==> src/rtl/inst_fetch_queue.sv <==
// ============================================================================
// inst_fetch_queue
// ----------------------------------------------------------------------------
// Purpose:
//   FIFO of fetched MIPS instruction words, each tagged with its PC, sitting
//   between instruction fetch and decode. Valid/ready handshakes on both
//   sides decouple fetch stalls from decode stalls. The head entry is
//   presented both as a raw word and pre-split into the MIPS fields. A
//   synchronous flush discards every entry (branch redirect, exception).
//
// Optional build macro:
//   INST_FETCH_QUEUE_BYPASS_EN - when defined, an empty queue forwards an
//   incoming word straight to the head outputs in the same cycle. If decode
//   takes it that cycle the word is never written into storage.
//
// Parameters:
//   DEPTH  - number of entries (power of two, >= 2)
//   PC_W   - width of the PC tag stored with each word
//   INST_W - instruction word width (32 for the MIPS field layout)
//
// Ports:
//   clk, reset          - rising-edge clock, asynchronous active-high reset
//   flush               - synchronous discard of all entries (beats push/pop)
//   in_valid/in_ready   - fetch-side handshake; in_ready depends only on count
//   in_inst, in_pc      - word offered by fetch and its PC
//   out_valid/out_ready - decode-side handshake
//   out_inst, out_pc    - head word and PC (0 while out_valid=0)
//   op..j_index         - MIPS fields sliced from out_inst
//   count               - number of occupied entries
// ============================================================================
module inst_fetch_queue #(
    parameter int DEPTH  = 4,
    parameter int PC_W   = 32,
    parameter int INST_W = 32
) (
    input  logic                       clk,
    input  logic                       reset,
    input  logic                       flush,
    input  logic                       in_valid,
    output logic                       in_ready,
    input  logic [INST_W-1:0]          in_inst,
    input  logic [PC_W-1:0]            in_pc,
    output logic                       out_valid,
    input  logic                       out_ready,
    output logic [INST_W-1:0]          out_inst,
    output logic [PC_W-1:0]            out_pc,
    output logic [5:0]                 op,
    output logic [4:0]                 rs,
    output logic [4:0]                 rt,
    output logic [4:0]                 rd,
    output logic [4:0]                 shamt,
    output logic [5:0]                 funct,
    output logic [15:0]                imm,
    output logic [25:0]                j_index,
    output logic [$clog2(DEPTH):0]     count
);

    localparam int PTR_W = $clog2(DEPTH);
    localparam int CNT_W = PTR_W + 1;
    localparam logic [CNT_W-1:0] FULL_COUNT = CNT_W'(DEPTH);

    // Storage is deliberately left unreset; count/pointers alone say what is live.
    logic [INST_W-1:0] mem_inst [DEPTH];
    logic [PC_W-1:0]   mem_pc   [DEPTH];

    logic [PTR_W-1:0]  rd_ptr;
    logic [PTR_W-1:0]  wr_ptr;
    logic [CNT_W-1:0]  count_q;

    logic              stored_valid;
    logic              head_valid;
    logic              write_en;
    logic              read_en;
    logic [INST_W-1:0] head_inst;
    logic [PC_W-1:0]   head_pc;

    // in_ready looks only at registered occupancy, so a full queue refuses a
    // push even when decode pops in the same cycle (no ready->ready path).
    assign in_ready     = (count_q != FULL_COUNT);
    assign stored_valid = (count_q != '0);

`ifdef INST_FETCH_QUEUE_BYPASS_EN
    logic bypass;

    // Empty queue with a word arriving: show it at the head right away. If
    // decode accepts it now, it is consumed without ever touching storage.
    assign bypass     = ~stored_valid & ~flush & in_valid;
    assign head_valid = stored_valid | bypass;
    assign head_inst  = bypass ? in_inst : mem_inst[rd_ptr];
    assign head_pc    = bypass ? in_pc   : mem_pc[rd_ptr];
    assign write_en   = in_valid & in_ready & ~flush & ~(bypass & out_ready);
`else
    assign head_valid = stored_valid;
    assign head_inst  = mem_inst[rd_ptr];
    assign head_pc    = mem_pc[rd_ptr];
    assign write_en   = in_valid & in_ready & ~flush;
`endif

    // Only stored entries advance the read pointer; a bypassed word never
    // occupied a slot.
    assign read_en = stored_valid & out_ready & ~flush;

    // Pointer and occupancy bookkeeping. Flush wins over any transfer; the
    // pointers wrap for free because DEPTH is a power of two.
    always_ff @(posedge clk or posedge reset) begin
        if (reset) begin
            rd_ptr  <= '0;
            wr_ptr  <= '0;
            count_q <= '0;
        end else if (flush) begin
            rd_ptr  <= '0;
            wr_ptr  <= '0;
            count_q <= '0;
        end else begin
            if (write_en) begin
                wr_ptr <= wr_ptr + PTR_W'(1);
            end
            if (read_en) begin
                rd_ptr <= rd_ptr + PTR_W'(1);
            end
            case ({write_en, read_en})
                2'b10:   count_q <= count_q + CNT_W'(1);
                2'b01:   count_q <= count_q - CNT_W'(1);
                default: count_q <= count_q;
            endcase
        end
    end

    // Entry storage write port.
    always_ff @(posedge clk) begin
        if (write_en) begin
            mem_inst[wr_ptr] <= in_inst;
            mem_pc[wr_ptr]   <= in_pc;
        end
    end

    // Head outputs read as zero whenever nothing valid is presented.
    assign out_valid = head_valid;
    assign out_inst  = head_valid ? head_inst : '0;
    assign out_pc    = head_valid ? head_pc   : '0;
    assign count     = count_q;

    assign op      = out_inst[31:26];
    assign rs      = out_inst[25:21];
    assign rt      = out_inst[20:16];
    assign rd      = out_inst[15:11];
    assign shamt   = out_inst[10:6];
    assign funct   = out_inst[5:0];
    assign imm     = out_inst[15:0];
    assign j_index = out_inst[25:0];

endmodule

==> config.mk <==
export PLATFORM = asap7
export DESIGN_NAME = inst_fetch_queue
export DESIGN_NICKNAME = d
export VERILOG_FILES = /design/src/rtl/inst_fetch_queue.sv
export SDC_FILE = /design/constraint.sdc
export NUM_CORES = 1
export LEC_CHECK = 0
export ABC_AREA = 0
export ABC_CLOCK_PERIOD_IN_PS = 1050
export BUFFER_PORTS_ARGS = -buffer_cell BUFx2_ASAP7_75t_R
export CAP_MARGIN = 20
export CORE_MARGIN = 1
export CORE_UTILIZATION = 30
export CORNER = WC
export CTS_BUF_LIST = BUFx16f_ASAP7_75t_R
export DETAILED_ROUTE_END_ITERATION = 7
export GPL_TIMING_DRIVEN = 0
export PLACE_DENSITY_LB_ADDON = 0.12
export SYNTH_ARGS = -nofsm -noshare
export SYNTH_HDL_FRONTEND = slang
export SYNTH_SLANG_ARGS = --single-unit
==> constraint.sdc <==
# times in ps, capacitances in fF
create_clock -name clk -period 1050 [get_ports clk]
set_clock_uncertainty 20 [all_clocks]
set_input_delay 157.5 -clock clk [delete_from_list [all_inputs] [get_ports clk]]
set_output_delay 157.5 -clock clk [all_outputs]
set_load 1 [all_outputs]
==> metrics, run 1 <==
Final min period 745 ps; most used cell along the critical path BUFx2; Routed Antenna Nets 0; die height 27.3 um; Static Leakage 2.95 uW; vias per inst 7.03; number of H-tree levels 1; Pwr Density 3480 mW/mm^2; Arr. time, crit path 568 ps; post-route cell area 221 sq um; TNS Setup 0 ps; switching share of power 28.2%; CP Launch Point count[2]; Worst-Margin Slew 153 ps; Starting Density 30.3%; Ports 212; vias in the first global route 13,100; sw power 217 uW; syn avg cell area 0.124 sq um; Crit Path Max Fanout 10; drt drc 0; CORE AREA 633 sq um; Port Buffers 210; Slew HR 52.2%; Int Power 549 uW; status completed; hold crit path type in2async; RSZ-0062 raised after global routing no; Area Overhead vs Synth 15.4%; CP Capture Point out_inst[14]; pin count of the biggest net entering global routing 22; sequential cell area 77.3 sq um; data required time of the critical path 873 ps; final setup vio count 0; total of max-cap violations 0; CP Cell Sequence BUFx3 -> AND3x1 -> INVx1 -> BUFx2 -> BUFx2 -> OA21x2 -> BUFx2 -> BUFx2; die area 744 sq um; CTS tree done; Total Nets Final 1,855; critical path buffer and inverter count 6; share of cells above drive strength 1 43.6%; CTS Buf Count 18; floorplan row count 93; Slowest-stage cell, CP DFFASRHQNx1; Sink Count 263; grt ovf 0; Yosys top cell area share 38.9%; Power Total 770 uW; Total GRT Usage 8.44%; number of stages on the worst setup path 8; post-DP HPWL 3790 um; CP delay by family, top buffers and inverters; Multi-input gate area 87.1 sq um; Pins Over Slew Limit 0; die width 27.3 um; clock group share of total power 24.8%; crit share post-route 71.0%; first-pass GRT wire length 7750 um; DRT Wirelength 5360 um; Post-CTS Setup Bufs 0; first drt pass iteration count 4; Synth Instances 1,550; commonest non-fill, non-tap cell in the layout BUFx2; dpl cell area 214 sq um; Clk Latency, worst-skew pair 100 ps; clock tree root buffer cell BUFx16f; fraction of registers with async set or reset after synthesis 2.66%; n_diodes 0; worst r2r path cells 5; worst reg2reg setup slack 594 ps; combinational fraction of design power 27.5%; # resized after CTS 0; fmax 1340 MHz; slowest stage delay, CP 100 ps; Yosys top cell by area DFFHQNx1; Worst Setup Start Kind flop; VDD IR-drop max 1.06 mV; #FFs+latches synth 263; Max clock buf depth 3; global placement routability congestion 0.553; sequential cell area fraction in the yosys report 40.3%; crit end category output pin; yosys warns 1; final hold violations 0; Iter 0 DRT Violations 318; Top FF cell, synth DFFHQNx1; top post-synthesis cells by area DFFHQNx1, OA211x2, AOI21x1; FF-to-FF End mem_inst[2][26]; Critical Setup Path Class reg2out; mapped cell area 192 sq um; Synth cell types 30; Reg clk slew, reported paths 23 ps; reg2reg start count[0]; commonest non-fill, non-tap cells in the layout BUFx2, DFFHQNx1, INVx1; Filler cells 3,187; Via Count 14,300; Reg power frac 47.8%; cts hold-fix bufs 0; routed len/inst 2.64 um
==> logic make-up (layout without fill, tap and decap cells) <==
| group | after synthesis | in the layout | share of synthesized area (%) |
|---|---|---|---|
| XOR/XNOR | 2 | 2 | 0.167 |
| buffers and inverters | 415 | 657 | 14.3 |
| AND/OR/NAND/NOR | 282 | 282 | 13.0 |
| AO/OA/AOI/OAI | 587 | 587 | 32.3 |
| flip-flops | 263 | 263 | 40.3 |
| other | 1 | 7 | 0.0228 |
==> metrics by stage <==
step | utilization, % | instances | hold slack [ps] | worst slack [ps]
2_1_floorplan | - | 1556 | 74.2 | 506
3_5_place_dp | 33.8 | 1999 | 76.6 | 407
5_1_grt | 35.0 | 2031 | 65.4 | 279
4_1_cts | 35.0 | 2031 | 63.1 | 296
3_3_place_gp | 33.8 | 1999 | 76.1 | 415
6_report | 35.0 | 2031 | 67.9 | 305
==> worst register-to-register path, stage delays in order (launching register included) <==
cell and delay (ps):
DFFASRHQNx1 127, NAND2x2 41, OAI21x1 28, NOR2x1 82, BUFx2 87, OA21x2 47
==> power groups by stage <==
stage                     Combinational [uW]  Clock, uW  Sequential, uW
after floorplan                          170          0             372
after global placement                   211          0             375
after detailed placement                 212          0             375
after CTS                                213        194             368
after global routing                     225        200             371
final                                    212        190             368
==> synthesized netlist by cell type (2+ instances only) <==
master       count
AND2x4           2
AND3x1          71
AO21x1         132
AO21x2          62
AOI21x1        128
BUFx12f          6
BUFx2          162
BUFx3           16
BUFx4f           4
BUFx5            5
BUFx6f          17
DFFASRHQNx1      7
DFFHQNx1       256
INVx1          204
NAND2x1        130
NAND2x2          2
NOR2x1           3
OA211x2        131
OA21x2         130
OAI21x1          2
OR2x2            2
OR3x1           70
==> flip-flops by register name (all words and copies together), names as in the netlist <==
signal	flops
mem_inst	128
mem_pc	128
count	3
rd_ptr	2
wr_ptr	2
==> layer usage <==
layer	up-vias	track usage (%)	wire (um)
M1	5574	-	-
M2	7910	21.4	2400
M3	655	16.4	2450
M4	144	1.65	345
M5	0	1.73	155
M6	0	0	0
M7	-	0	0
==> worst min-delay path by stage <==
stage,startpoint,end,cells after the start
after floorplan,mem_inst[3][25],mem_inst[3][25],2
after global placement,mem_pc[3][5],mem_pc[3][5],2
after detailed placement,mem_pc[3][5],mem_pc[3][5],2
after CTS,reset,rd_ptr[1],2
after global routing,reset,count[0],2
final,reset,count[1],2
==> cell type report <==
class	instances	share of cell area, %
multi-input cells	871	39.4
flip-flops and latches	263	34.9
plain buffers	211	8.32
repair buffers	210	6.92
inverters	204	4.03
well taps	233	3.07
clock buffers	19	2.75
clock inverters	13	0.501
tie cells	7	0.138
Note: power is estimated with default switching activity, not from simulation.
==> inputs of run 2 (changes only) <==
Settings changed: ABC_CLOCK_PERIOD_IN_PS 1050 to 625.
Clock period 1050 ps to 625 ps, I/O delays scaled along.
==> metrics, run 2 (synthesis results as in run 1) <==
status completed (unchanged); CORE AREA 633 sq um (unchanged); sequential cell area 77.3 sq um (unchanged); commonest non-fill, non-tap cell in the layout BUFx2 (unchanged); pin count of the biggest net entering global routing 22 (unchanged); reg2reg start count[0] (unchanged); crit end category output pin (unchanged); VDD IR-drop max 1.77 mV (was 1.06 mV); Slew HR 52.2% (about the same); global placement routability congestion 0.553 (unchanged); dpl cells 1,999 (unchanged); Max clock buf depth 3 (unchanged); Port Buffers 210 (unchanged); CTS tree done (unchanged); Iter 0 DRT Violations 336 (was 318); Arr. time, crit path 491 ps (was 568 ps); vias per inst 7.07 (was 7.03); grt ovf 0 (unchanged); Worst-Margin Slew 153 ps (about the same); Pins Over Slew Limit 0 (unchanged); commonest non-fill, non-tap cells in the layout BUFx2, DFFHQNx1, INVx1 (unchanged); Via Count 14,400 (was 14,300); CTS Buf Count 18 (unchanged); hold_sp in_inst[28]; routed len/inst 2.64 um (about the same); floorplan row count 93 (unchanged); final hold slack 12.7 ps (was 67.9 ps); CP Launch Point rd_ptr[0] (was count[2]); final setup vio count 0 (unchanged); Static Leakage 2.99 uW (was 2.95 uW); Area Overhead vs Synth 16.2% (was 15.4%); Ports 212 (unchanged); drt drc 0 (unchanged); Total GRT Usage 8.46% (was 8.44%); Multi-input gate area 87.1 sq um (unchanged); Worst Setup Start Kind flop (unchanged); first drt pass iteration count 4 (unchanged); FF-to-FF End mem_inst[2][26] (unchanged); Pwr Density 5810 mW/mm^2 (was 3480 mW/mm^2); worst reg2reg setup slack 159 ps (was 594 ps); fmax 1650 MHz; DRT Wirelength 5390 um (was 5360 um); crit share post-route 96.7%; Crit Path Max Fanout 10 (unchanged); Clk Latency, worst-skew pair 100 ps (about the same); Sink Count 263 (unchanged); RSZ-0062 raised after global routing no (unchanged); total of max-cap violations 0 (unchanged); n_diodes 0 (unchanged); Filler cells 3,190 (was 3,187); Critical Setup Path Class reg2out (unchanged); die width 27.3 um (unchanged); die height 27.3 um (unchanged); Reg clk slew, reported paths 22 ps (was 23 ps); clock tree root buffer cell BUFx16f (unchanged); post-DP HPWL 3790 um (unchanged); fin cells 2,037 (was 2,031); share of cells above drive strength 1 43.8% (was 43.6%); first-pass GRT wire length 7760 um (was 7750 um); hold path depth 2; Starting Density 30.3% (unchanged); Total Nets Final 1,861 (was 1,855); Final WS setup 20.6 ps (was 305 ps); number of H-tree levels 1 (unchanged); vias in the first global route 13,100 (about the same); hold crit path type in2reg (was in2async); Routed Antenna Nets 0 (unchanged); die area 744 sq um (unchanged); data required time of the critical path 511 ps (was 873 ps); Final min period 604 ps; worst r2r path cells 6 (was 5); final hold violations 0 (unchanged); Place WS 46.2 ps (was 407 ps); hold endpoint mem_inst[0][28]
run 2: cell type report:
type	instances	area share (%)
Buffer	211	8.73
Clock buffer	19	2.73
Tie cell	7	0.137
Timing Repair Buffer	216	7.07
Inverter	204	4.00
Sequential cell	263	34.7
Tap cell	233	3.05
Clock inverter	13	0.497
Multi-Input combinational cell	871	39.1
run 2: repair_timing:
item / CTS / global route
cloned: 0 / 1
endpoints found under the setup margin: 138 / 98
gates resized for setup: 28 / 23
setup buffers: 2 / 2
hold buffers: 1 / 0
endpoints found under the hold margin: 2 / 0
run 2: stage by stage:
step | power (uW) | instance area (sq um) | utilization, % | TNS, ps
after floorplan | 908 | 192 | - | 0
after global placement | 983 | 214 | 33.8 | 0
after detailed placement | 986 | 214 | 33.8 | 0
after CTS | 1300 | 222 | 35.1 | -99.8
after global routing | 1340 | 223 | 35.2 | 0
final | 1290 | 223 | 35.2 | 0
run 2: power by group:
part / internal, uW / total (uW) / switching (uW)
clock network: 169 / 320 / 151
logic: 205 / 358 / 151
registers: 552 / 617 / 64.2
run 2: critical path: stages (launching register included):
cell	delay, ps
DFFASRHQNx1	81
BUFx3	44
BUFx3	46
BUFx6f	41
NAND2x1	16
OA211x2	53
OA21x2	45
BUFx2	32
BUFx2	29
run 2: metal layers:
layer	vias up	wire length [um]	track usage, %
M1	5586	-	-
M2	7992	2410	21.4
M3	673	2460	16.4
M4	145	350	1.65
M5	0	156	1.73
M6	0	0	0
M7	-	0	0
run 2: worst max-delay path by stage:
stage | depth (start not counted) | to | slack [ps]
6_report | 8 | out_inst[8] | 21
5_1_grt | 7 | shamt[1] | 2
4_1_cts | 8 | out_inst[11] | -5
3_5_place_dp | 8 | out_inst[14] | 46
3_3_place_gp | 8 | j_index[14] | 54
2_1_floorplan | 7 | imm[0] | 145
==> inputs of run 3 (changes only) <==
Settings changed: PLACE_DENSITY_LB_ADDON 0.12 to not set.
==> metrics, run 3 (synthesis results as in run 1) <==
status completed (unchanged); RSZ-0062 raised after global routing no (unchanged); Power Total 1290 uW (about the same); Ports 212 (unchanged); data required time of the critical path 511 ps (about the same); fin cells 2,034 (was 2,037); number of H-tree levels 1 (unchanged); Iter 0 DRT Violations 247 (was 336); vias per inst 7.06 (was 7.07); DRT Wirelength 5120 um (was 5390 um); Area Overhead vs Synth 15.8% (was 16.2%); die width 27.3 um (unchanged); Clk Latency, worst-skew pair 101 ps (was 100 ps); Port Buffers 210 (unchanged); M3 wire len 2400 um (was 2460 um); Total Nets Final 1,859 (was 1,861); VDD IR-drop max 2.11 mV (was 1.77 mV); grt ovf 0 (unchanged); first drt pass iteration count 4 (unchanged); fmax 1650 MHz (about the same); CTS tree done (unchanged); global placement routability congestion 0.558 (was 0.553); hold crit path type in2reg (unchanged); floorplan row count 93 (unchanged); Starting Density 30.3% (unchanged); commonest non-fill, non-tap cells in the layout BUFx2, DFFHQNx1, INVx1 (unchanged); CTS Buf Count 17 (was 18); first-pass GRT wire length 7470 um (was 7760 um); Arr. time, crit path 493 ps (was 491 ps); Routed Antenna Nets 0 (unchanged); share of cells above drive strength 1 43.6% (was 43.8%); crit end category output pin (unchanged); CORE AREA 633 sq um (unchanged); Final min period 607 ps (was 604 ps); die area 744 sq um (unchanged); Via Count 14,400 (about the same); Worst Setup Start Kind flop (unchanged); post-DP HPWL 3710 um (was 3790 um); routed len/inst 2.52 um (was 2.64 um); commonest non-fill, non-tap cell in the layout BUFx2 (unchanged); die height 27.3 um (unchanged); Total GRT Usage 8.06% (was 8.46%); Static Leakage 2.98 uW (was 2.99 uW); Pwr Density 5800 mW/mm^2 (was 5810 mW/mm^2); wl on M2 2080 um (was 2410 um); Worst-Margin Slew 170 ps (was 153 ps); Pins Over Slew Limit 0 (unchanged); crit share post-route 97.1% (was 96.7%); final hold violations 0 (unchanged); Reg clk slew, reported paths 22 ps (about the same); Crit Path Max Fanout 10 (unchanged); final setup vio count 0 (unchanged); M4 wire length 456 um (was 350 um); drt drc 0 (unchanged); Sink Count 263 (unchanged); clock tree root buffer cell BUFx16f (unchanged); vias in the first global route 13,200 (was 13,100); dpl cells 1,999 (unchanged); Max clock buf depth 3 (unchanged); TNS Setup 0 ps (unchanged); n_diodes 0 (unchanged); pin count of the biggest net entering global routing 23 (was 22); Slew HR 46.8% (was 52.2%); total of max-cap violations 0 (unchanged); Critical Setup Path Class reg2out (unchanged)
run 3: cell types whose count changed in the layout (fill, tap and decap cells not counted):
| cell | change |
|---|---|
| AND3x1 | -1 |
| AND3x2 | +1 |
| BUFx2 | +7 |
| BUFx3 | -7 |
| BUFx4f | +2 |
| BUFx6f | -3 |
| CKINVDCx9p33 | -1 |
| INVx1 | +2 |
| INVx2 | -4 |
| INVx8 | +1 |
run 3: area by class of cell:
cell class / instances / area, sq um
tie cells: 7 / 0.306
clock buffers: 19 / 6.09
multi-input cells: 871 / 87.1
plain buffers: 211 / 19.2
flip-flops and latches: 263 / 77.3
repair buffers: 215 / 15.7
clock inverters: 11 / 0.700
well taps: 233 / 6.79
fillers: 3081 / 411
inverters: 204 / 8.92
run 3: where the power goes:
group	leakage, uW	switching, uW	internal [uW]
Combinational	2.07	151	204
Sequential	0.762	64.6	552
Clock	0.144	145	168
run 3: final timing paths:
path | from | to | slack, ps | cells past startpoint
max in group asynchronous | reset | count[2] | 523 | 3
min in group asynchronous | reset | wr_ptr[0] | 28 | 3
setup reg to reg | count[0] | mem_pc[2][14] | 161 | 6
hold reg to reg | mem_inst[3][29] | mem_inst[3][29] | 77 | 2
setup / recovery | rd_ptr[0] | out_pc[2] | 18 | 7
hold / removal | in_inst[26] | mem_inst[0][26] | 13 | 2
run 3: metrics by stage:
step / hold slack [ps] / cell area, sq um / utilization (%) / setup WS, ps
3_3_place_gp: 76.1 / 214 / 33.8 / 62.7
5_1_grt: 8.04 / 222 / 35.1 / 1.04
4_1_cts: 7.23 / 222 / 35.0 / 2.03
6_report: 12.7 / 222 / 35.1 / 18.1
3_5_place_dp: 76.2 / 214 / 33.8 / 57.4
2_1_floorplan: 68.3 / 192 / - / 145
run 3: critical path, cell delays in order, from the launching register on:
cell and delay, ps:
DFFASRHQNx1 83, BUFx3 40, BUFx6f 41, BUFx2 73, NAND2x1 24, OA211x2 55
OA21x2 40, BUFx2 32
run 3: timing repair:
item,CTS,global route
endpoints found under the hold margin,7,0
setup buffers,2,2
endpoints found under the setup margin,138,72
hold buffers,1,0
gates resized for setup,33,6
run 3: routing by layer:
metal  vias up  share of wire [%]  GRT usage (%)
M1        5581                  -              -
M2        7863                 41           19.1
M3         769                 47           16.0
M4         149                8.9           2.17
M5           0                3.7           2.03
M6           0                  0              0
M7           -                  0              0
